$ cat src/rtl/layer_zorder_controller_if.sv
// rtl/layer_zorder_controller_if.sv - reorder command handshake between game logic and the z-order controller
interface layer_zorder_controller_if #(
    parameter int LOG_NUM_UNITS = 2
);
    logic                     cmd_valid;
    logic                     cmd_ready;
    logic [1:0]               cmd_op;
    logic [LOG_NUM_UNITS-1:0] cmd_layer_a;
    logic [LOG_NUM_UNITS-1:0] cmd_layer_b;
    logic [3:0]               cmd_z;

    modport master (
        output cmd_valid, cmd_op, cmd_layer_a, cmd_layer_b, cmd_z,
        input  cmd_ready
    );

    modport slave (
        input  cmd_valid, cmd_op, cmd_layer_a, cmd_layer_b, cmd_z,
        output cmd_ready
    );
endinterface

$ cat src/rtl/layer_zorder_controller.sv
// rtl/layer_zorder_controller.sv - per-layer z-index owner; applies one reorder command per frame, committed atomically
module layer_zorder_controller #(
    parameter int NUM_UNITS     = 4,
    parameter int LOG_NUM_UNITS = 2
) (
    input  logic                          clk,
    input  logic                          reset,
    input  logic                          startOfFrame,
    layer_zorder_controller_if.slave      cmd,
    output logic [NUM_UNITS-1:0][3:0]     layerZIndexes,
    output logic                          busy,
    output logic                          cmd_done,
    output logic                          cmd_err
);
    localparam logic [1:0] OP_FRONT = 2'b00;
    localparam logic [1:0] OP_BACK  = 2'b01;
    localparam logic [1:0] OP_SWAP  = 2'b10;
    localparam logic [1:0] OP_SET   = 2'b11;

    localparam logic [LOG_NUM_UNITS:0]   NU    = (LOG_NUM_UNITS+1)'(NUM_UNITS);
    localparam logic [LOG_NUM_UNITS-1:0] JLAST = LOG_NUM_UNITS'(NUM_UNITS - 1);
    localparam logic [3:0]               ZMAX  = 4'(NUM_UNITS - 1);

    typedef enum logic [1:0] {S_IDLE, S_WAIT, S_APPLY, S_COMMIT} state_t;

    state_t                   state, state_nx;
    logic [1:0]               op_q;
    logic [LOG_NUM_UNITS-1:0] a_q, b_q, j_q;
    logic [3:0]               cz_q, za_q, zb_q, zj, z_new;
    logic                     rej_q, a_ok, b_ok, accept;
    logic [NUM_UNITS-1:0][3:0] shadow;

    assign accept = cmd.cmd_valid && cmd.cmd_ready;
    assign a_ok   = {1'b0, cmd.cmd_layer_a} < NU;
    assign b_ok   = {1'b0, cmd.cmd_layer_b} < NU;

    always_ff @(posedge clk) begin
        if (reset) state <= S_IDLE;
        else       state <= state_nx;
    end

    always_comb begin
        state_nx = state;
        case (state)
            S_IDLE:   if (cmd.cmd_valid) state_nx = S_WAIT;
            S_WAIT:   if (startOfFrame)  state_nx = S_APPLY;
            S_APPLY:  if (j_q == JLAST)  state_nx = S_COMMIT;
            S_COMMIT: state_nx = S_IDLE;
            default:  state_nx = S_IDLE;
        endcase
    end

    always_comb begin
        cmd.cmd_ready = (state == S_IDLE);
        busy          = (state != S_IDLE);
    end

    // Next value for layer j, computed from the still-active z-index so the mux never sees partial updates.
    always_comb begin
        zj    = layerZIndexes[j_q];
        z_new = zj;
        if (!rej_q) begin
            case (op_q)
                OP_FRONT: if (j_q == a_q) z_new = 4'd0;
                          else if (zj < za_q) z_new = zj + 4'd1;
                OP_BACK:  if (j_q == a_q) z_new = ZMAX;
                          else if (zj > za_q) z_new = zj - 4'd1;
                OP_SWAP:  if (j_q == a_q) z_new = zb_q;
                          else if (j_q == b_q) z_new = za_q;
                OP_SET:   if (j_q == a_q) z_new = cz_q;
                default:  z_new = zj;
            endcase
        end
    end

    always_ff @(posedge clk) begin
        if (reset) begin
            for (int i = 0; i < NUM_UNITS; i++) begin
                layerZIndexes[i] <= 4'(i);
                shadow[i]        <= 4'(i);
            end
            op_q     <= '0;
            a_q      <= '0;
            b_q      <= '0;
            j_q      <= '0;
            cz_q     <= '0;
            za_q     <= '0;
            zb_q     <= '0;
            rej_q    <= 1'b0;
            cmd_done <= 1'b0;
            cmd_err  <= 1'b0;
        end else begin
            cmd_done <= 1'b0;
            cmd_err  <= 1'b0;
            if (accept) begin
                op_q  <= cmd.cmd_op;
                a_q   <= cmd.cmd_layer_a;
                b_q   <= cmd.cmd_layer_b;
                cz_q  <= cmd.cmd_z;
                za_q  <= a_ok ? layerZIndexes[cmd.cmd_layer_a] : 4'd0;
                zb_q  <= b_ok ? layerZIndexes[cmd.cmd_layer_b] : 4'd0;
                rej_q <= !a_ok || (cmd.cmd_op == OP_SWAP && !b_ok);
            end
            if (state == S_APPLY) begin
                shadow[j_q] <= z_new;
                j_q         <= (j_q == JLAST) ? '0 : j_q + 1'b1;
            end
            if (state == S_COMMIT) begin
                layerZIndexes <= shadow;
                cmd_done      <= 1'b1;
                cmd_err       <= rej_q;
            end
        end
    end
endmodule

$ cat src/flat_wrapper.sv
// flat-port wrapper written by rule: the top's interface ports become plain ports
module layer_zorder_controller_flat 
#(
    parameter int NUM_UNITS     = 4,
    parameter int LOG_NUM_UNITS = 2
)
  (clk, reset, startOfFrame, layerZIndexes, busy, cmd_done, cmd_err, cmd_cmd_valid, cmd_cmd_op, cmd_cmd_layer_a, cmd_cmd_layer_b, cmd_cmd_z, cmd_cmd_ready);
  layer_zorder_controller_if #(.LOG_NUM_UNITS(LOG_NUM_UNITS)) cmd_i ();
  input  logic clk;
  input  logic reset;
  input  logic startOfFrame;
  output logic [NUM_UNITS-1:0][3:0] layerZIndexes;
  output logic busy;
  output logic cmd_done;
  output logic cmd_err;
  input wire logic [$bits(cmd_i.cmd_valid)-1:0] cmd_cmd_valid;
  input wire logic [$bits(cmd_i.cmd_op)-1:0] cmd_cmd_op;
  input wire logic [$bits(cmd_i.cmd_layer_a)-1:0] cmd_cmd_layer_a;
  input wire logic [$bits(cmd_i.cmd_layer_b)-1:0] cmd_cmd_layer_b;
  input wire logic [$bits(cmd_i.cmd_z)-1:0] cmd_cmd_z;
  output wire logic [$bits(cmd_i.cmd_ready)-1:0] cmd_cmd_ready;
  assign cmd_i.cmd_valid = cmd_cmd_valid;
  assign cmd_i.cmd_op = cmd_cmd_op;
  assign cmd_i.cmd_layer_a = cmd_cmd_layer_a;
  assign cmd_i.cmd_layer_b = cmd_cmd_layer_b;
  assign cmd_i.cmd_z = cmd_cmd_z;
  assign cmd_cmd_ready = cmd_i.cmd_ready;
  layer_zorder_controller #(.NUM_UNITS(NUM_UNITS), .LOG_NUM_UNITS(LOG_NUM_UNITS)) u_core (.clk(clk), .reset(reset), .startOfFrame(startOfFrame), .cmd(cmd_i), .layerZIndexes(layerZIndexes), .busy(busy), .cmd_done(cmd_done), .cmd_err(cmd_err));
endmodule
$ cat config.mk
export PLATFORM = asap7
export DESIGN_NAME = layer_zorder_controller_flat
export DESIGN_NICKNAME = d
export VERILOG_FILES = /design/src/rtl/layer_zorder_controller_if.sv /design/src/rtl/layer_zorder_controller.sv /design/src/flat_wrapper.sv
export SDC_FILE = /design/constraint.sdc
export NUM_CORES = 1
export LEC_CHECK = 0
export BUFFER_PORTS_ARGS = -buffer_cell BUFx2_ASAP7_75t_R
export CAP_MARGIN = 20
export CELL_PAD_IN_SITES_DETAIL_PLACEMENT = 1
export CELL_PAD_IN_SITES_GLOBAL_PLACEMENT = 2
export CORE_ASPECT_RATIO = 1.4
export CORE_MARGIN = 3
export CORE_UTILIZATION = 35
export CORNER = WC
export DETAILED_ROUTE_END_ITERATION = 10
export PLACE_DENSITY = 0.72
export SYNTH_ARGS = -nofsm -noshare
export SYNTH_HDL_FRONTEND = slang
export SYNTH_SLANG_ARGS = --single-unit
export TNS_END_PERCENT = 5
$ cat constraint.sdc
# times in ps, capacitances in fF
create_clock -name clk -period 660 [get_ports clk]
set_clock_uncertainty 5 [all_clocks]
set_input_delay 132 -clock clk [delete_from_list [all_inputs] [get_ports clk]]
set_output_delay 132 -clock clk [all_outputs]
set_load 1 [all_outputs]
; After elaboration in Yosys (flattened, before gate mapping)
; Cells that the tools add are included.
[op_classes]
n_eq_ne = 12
reduce_logical = 6
add_sub_neg = 3
n_lt_le_gt_ge = 6
muxes = 23
[op_table]
columns = cell, n
row1 = $mux 4, 11
row2 = $bmux 4 s2, 3
row3 = $bwmux 16, 1
row4 = $pmux 4 s4, 1
row5 = $eq 2x2->1 const B, 5
row6 = $lt 2x3->1 const B, 3
row7 = $demux 4 s2, 1
row8 = $mux 2, 4
row9 = $pmux 2 s4, 1
row10 = $ne 2x2->1 const B, 3
row11 = $add 4x1->4 const B, 1
row12 = $eq 2x1->1 const B, 2
row13 = $eq 2x2->1, 2
row14 = $gt 4x4->1, 1
row15 = $logic_not 2->1, 2
row16 = $lt 4x4->1, 1
row17 = $sub 4x1->4 const B, 1
row18 = $reduce_and 3->1, 1
row19 = $add 2x1->2 const B, 1
row20 = $ge 2x1->1 const B, 1
row21 = $logic_and 1x1->1, 2
row22 = $reduce_bool 2->1, 1
row23 = $mux 1, 1
[word_totals]
regBits = 55
wordCells = 67
input_bits = 14

; Longest topological paths before layout
[logic_depth]
ltp_word = 7
depth_mapped = 11
mapped_depth_nobuf = 8

; Worst setup path after synthesis
; OpenSTA, ideal clock, no wires.
[synth_timing]
path_kind = register to register
startpoint = register u_core.j_q[0]
endpoint = register u_core.shadow[10] (netlist bit)
slack_ps = 42.5
required_ps = 646.8
path_stages_with_launch = 11
setup_ps = 8.2
n_path_buf = 2
arrival_time_ps = 604.3
cell_sequence = DFFHQNx1 INVx3 OA211x2 OR3x1 OA211x2 BUFx6f AO211x2 OA211x2 OR4x1 OA211x2 BUFx3
[synth_between]
elab_chain_len = 7
[synth_rtl]
columns = item, line_no
row1 = from (decl), layer_zorder_controller.sv:28  ; logic [LOG_NUM_UNITS-1:0] a_q, b_q, j_q;
row2 = from (signal assigned), layer_zorder_controller.sv:106  ; j_q <= (j_q == JLAST) ? '0 : j_q + 1'b1;
row3 = $bmux 4 s2, layer_zorder_controller.sv:60  ; zj = layerZIndexes[j_q];
row4 = $mux 4 (not written as such), layer_zorder_controller.sv:60
row5 = $sub 4x1->4 (tied with other cells), layer_zorder_controller.sv:67  ; else if (zj > za_q) z_new = zj - 4'd1;
row6 = $mux 4 (on tied branches), "layer_zorder_controller.sv:67, layer_zorder_controller.sv:65"
row7 = $mux 4 (on tied branches), "layer_zorder_controller.sv:66, layer_zorder_controller.sv:64"
row8 = $pmux 4 s4, layer_zorder_controller.sv:63  ; case (op_q)
row9 = $bwmux 16 *, layer_zorder_controller.sv:105  ; shadow[j_q] <= z_new;
row10 = "to (signal, indexed assignment)", layer_zorder_controller.sv:80  ; shadow[i] <= 4'(i);
row11 = "to (signal, indexed assignment)", layer_zorder_controller.sv:105
row12 = to (decl), layer_zorder_controller.sv:31  ; logic [NUM_UNITS-1:0][3:0] shadow;
; Every way passes the cells marked *; elsewhere a longest branch is shown, timed or not. The select of a mux whose other input is x is not followed.
; A chain may end at the register's enable or synchronous reset.

; Worst setup path in the final report
[layout_timing]
startpoint = register u_core.j_q[1]
endpoint = register u_core.shadow[14] (netlist bit)
; Same word-level chain as after synthesis.

==> run summary <==
Final Power: 179 uW
total CTS buffers: 5
CTS hold repair buffers: 0
Port Buffers: 32
synth top area cells: DFFHQNx1 31%, OA211x2 13%, NAND2x1 11%, BUFx2 6.5%, OA21x2 4.2%
Fin. Hold Viols: 0
proportion of layout cells with a drive suffix above 1: 39.7%
DR vias/cell: 6.94
Horiz. Die Dim: 16.3 um
crit start category: flip-flop
Post-Route WL: 1330 um
Root Buffer: BUFx4
Required @ worst endpoint: 745 ps
Final Critical Period: 612 ps
post-synth top area share: 31.1%
Top FF cell, synth: DFFHQNx1
global-route wire length before repair: 1980 um
Mean Syn Cell Area: 0.120 um2
Relative slew margins: 36.2%
Critical Path Most Common Cell: OA211x2
Min Hold Slack: 80.7 ps
Clock Sinks: 55
vias in the first global route: 3451
Initial Utilization: 35.9%
Worst Setup End Kind: flip-flop
pwr dens: 3260 nW/um2
total track usage: 4.80%
Setup violations, final: 0
area leader, netlist: DFFHQNx1
DRC viols: 0
Crit Path Class: reg -> reg
Area Growth Syn to Fin: 6.57%
Hold Path Class: in -> reg
grt ovf: 0
Cells after Synth: 429
max incr delay on CP: 83 ps
nets: 439
largest net degree at the start of global routing: 36
post-route ant nets: 0
Via Count: 3676
CTS tree: done
fin util: 38.3%
YS warnings: 1
Worst Path Buf+Inv: 1
Max-Cap Viols: 0
Cell Chain, Critical Path: BUFx3 -> NAND2x1 -> OA211x2 -> OR3x1 -> OA211x2 -> AO211x2 -> OA211x2 -> OR4x1 -> OA211x2
die area: 331 um2
status: finished clean
Final HPWL DP: 1050 um
leakage: 0.686 uW
max-slew violation count: 0
Die Ht: 20.4 um
TNS Setup: 0 ps
post-synthesis cell type count: 33
CTS H-Tree Depth: 2
Resized Gates After CTS: 0
Clock Latency Late Sink: 90 ps
antenna diode count: 0
DRT Pass-1 Iters: 3
WP data arrival: 697 ps
clk slew on worst S/H paths: 50 ps
number of I/O pins: 34
Final Cycle Share: 92.8%
setup bufs post-CTS: 0
critical path's slowest cell: DFFHQNx1
Synthesized Nets: 443
Worst VDD drop: 1.31 mV
std cell rows: 52
core area: 143 um2
crit path max fanout: 21
FF+latch count, synth: 55
CTS Buffer Depth: 2
gpl congestion: 0.548
post-synthesis sequential area ratio: 31.1%
Synth Cell Area: 51.5 um2
worst slew pin tran: 204 ps
family with the most delay on the worst path: compound AO/OA/AOI/OAI gates
unrepaired setup endpoints after global routing: false
Max Fclk: 1630 MHz
FFs w/ async S/R, synth: 0%
Routed WL per cell: 2.51 um
initial DRC count: 101
==> through the flow <==
| stage | instance area [um2] | setup WS [ps] | instances |
|---|---|---|---|
| floorplan | 51.5 | 42.5 | 429 |
| global placement | 53.5 | 62.1 | 522 |
| detailed placement | 53.5 | 55.9 | 522 |
| CTS | 54.9 | 48.5 | 530 |
| global route | 54.9 | 29.5 | 530 |
| finish | 54.9 | 47.5 | 530 |
==> where the power goes <==
group          total, uW  internal (uW)  switching, uW
Sequential          85.6           81.8           3.65
Clock               51.9           24.2           27.6
Combinational       41.7           18.7           22.4
==> placed cells by master, fill, tap and decap left out <==
cell and instances:
OR4x1 3, AOI22x1 1, BUFx4 5, BUFx3 2, INVx1 34, AOI21x1 11
AO21x1 22, AO221x1 5, BUFx24 1, NOR2x1 10, OR2x2 8, OR3x1 19
OR5x1 1, BUFx2 40, AND4x1 3, CKINVDCx5p33 1, INVx2 1, AO32x1 2
AOI221x1 1, OA211x2 56, NAND3x1 1, NOR3x1 2, INVx3 3, XNOR2x2 6
AND2x2 17, OA21x2 21, AO211x2 4, OAI21x1 6, TIELOx1 1, AOI211x1 3
NAND2x1 67, OA31x2 1, DFFHQNx1 55, OA33x2 3, AND3x1 10
==> final cells by class <==
cell class | instances | area, um2
Tie cell | 1 | 0.0437
Timing Repair Buffer | 42 | 3.09
Clock buffer | 6 | 0.948
Tap cell | 104 | 3.03
Sequential cell | 55 | 16.0
Clock inverter | 2 | 0.394
Multi-Input combinational cell | 283 | 29.6
Fill cell | 903 | 88.4
Inverter | 37 | 1.69
==> registers in the layout, indices dropped and copies added (netlist names) <==
register and cells:
u_core.a_q 2, u_core.b_q 2, u_core.cmd_done 1, u_core.cz_q 4, u_core.j_q 2, u_core.layerZIndexes 16
u_core.op_q 2, u_core.shadow 16, u_core.state 2, u_core.za_q 4, u_core.zb_q 4
==> cell usage after synthesis, types with 2 or more instances <==
cell	n
INVx3	2
AO21x1	22
AO32x1	2
AOI211x1	3
BUFx6f	2
NAND2x1	67
OA33x2	3
AND3x1	10
AO211x2	4
BUFx2	46
BUFx3	5
DFFHQNx1	55
OR4x1	3
NOR2x1	10
OA21x2	21
INVx1	34
AND4x1	3
OAI21x1	6
AOI21x1	11
OR2x2	8
AND2x2	17
XNOR2x2	6
OA211x2	56
OR3x1	19
NOR3x1	2
AO221x1	5
==> final timing paths <==
check	from	to	slack, ps	cells past startpoint
setup / recovery	u_core.j_q[1]$_SDFFE_PP0P_	u_core.shadow[14]$_SDFFE_PP0P_	48	9
setup reg to reg	u_core.j_q[1]$_SDFFE_PP0P_	u_core.shadow[14]$_SDFFE_PP0P_	48	9
hold / removal	cmd_cmd_op[1]	u_core.op_q[1]$_SDFFE_PP0P_	81	2
hold reg to reg	u_core.shadow[3]$_SDFFE_PP0P_	u_core.shadow[3]$_SDFFE_PP0P_	96	2
==> logic make-up after synthesis <==
kind of cell | synth area share, %
AO/OA/AOI/OAI | 31.1
other | 0.0849
flip-flops | 31.1
AND/OR/NAND/NOR | 24.6
XOR/XNOR | 1.87
buffers and inverters | 11.2
==> routing by layer <==
metal  wire, um  global-route usage, %  part of all wire [%]
M2          487                   9.23                    37
M3          720                   10.8                    54
M4           85                   1.77                   6.4
M5           38                   1.21                   2.9
M6            0                      0                     0
M7            0                      0                     0
==> worst register-to-register path, delay by kind of cell (launching register included) <==
kind	cells	stage delay (ps)
compound gates	5	311
simple gates	3	156
flops	1	83
buf+inv	1	59
Power figures use the tool's default switching activity.
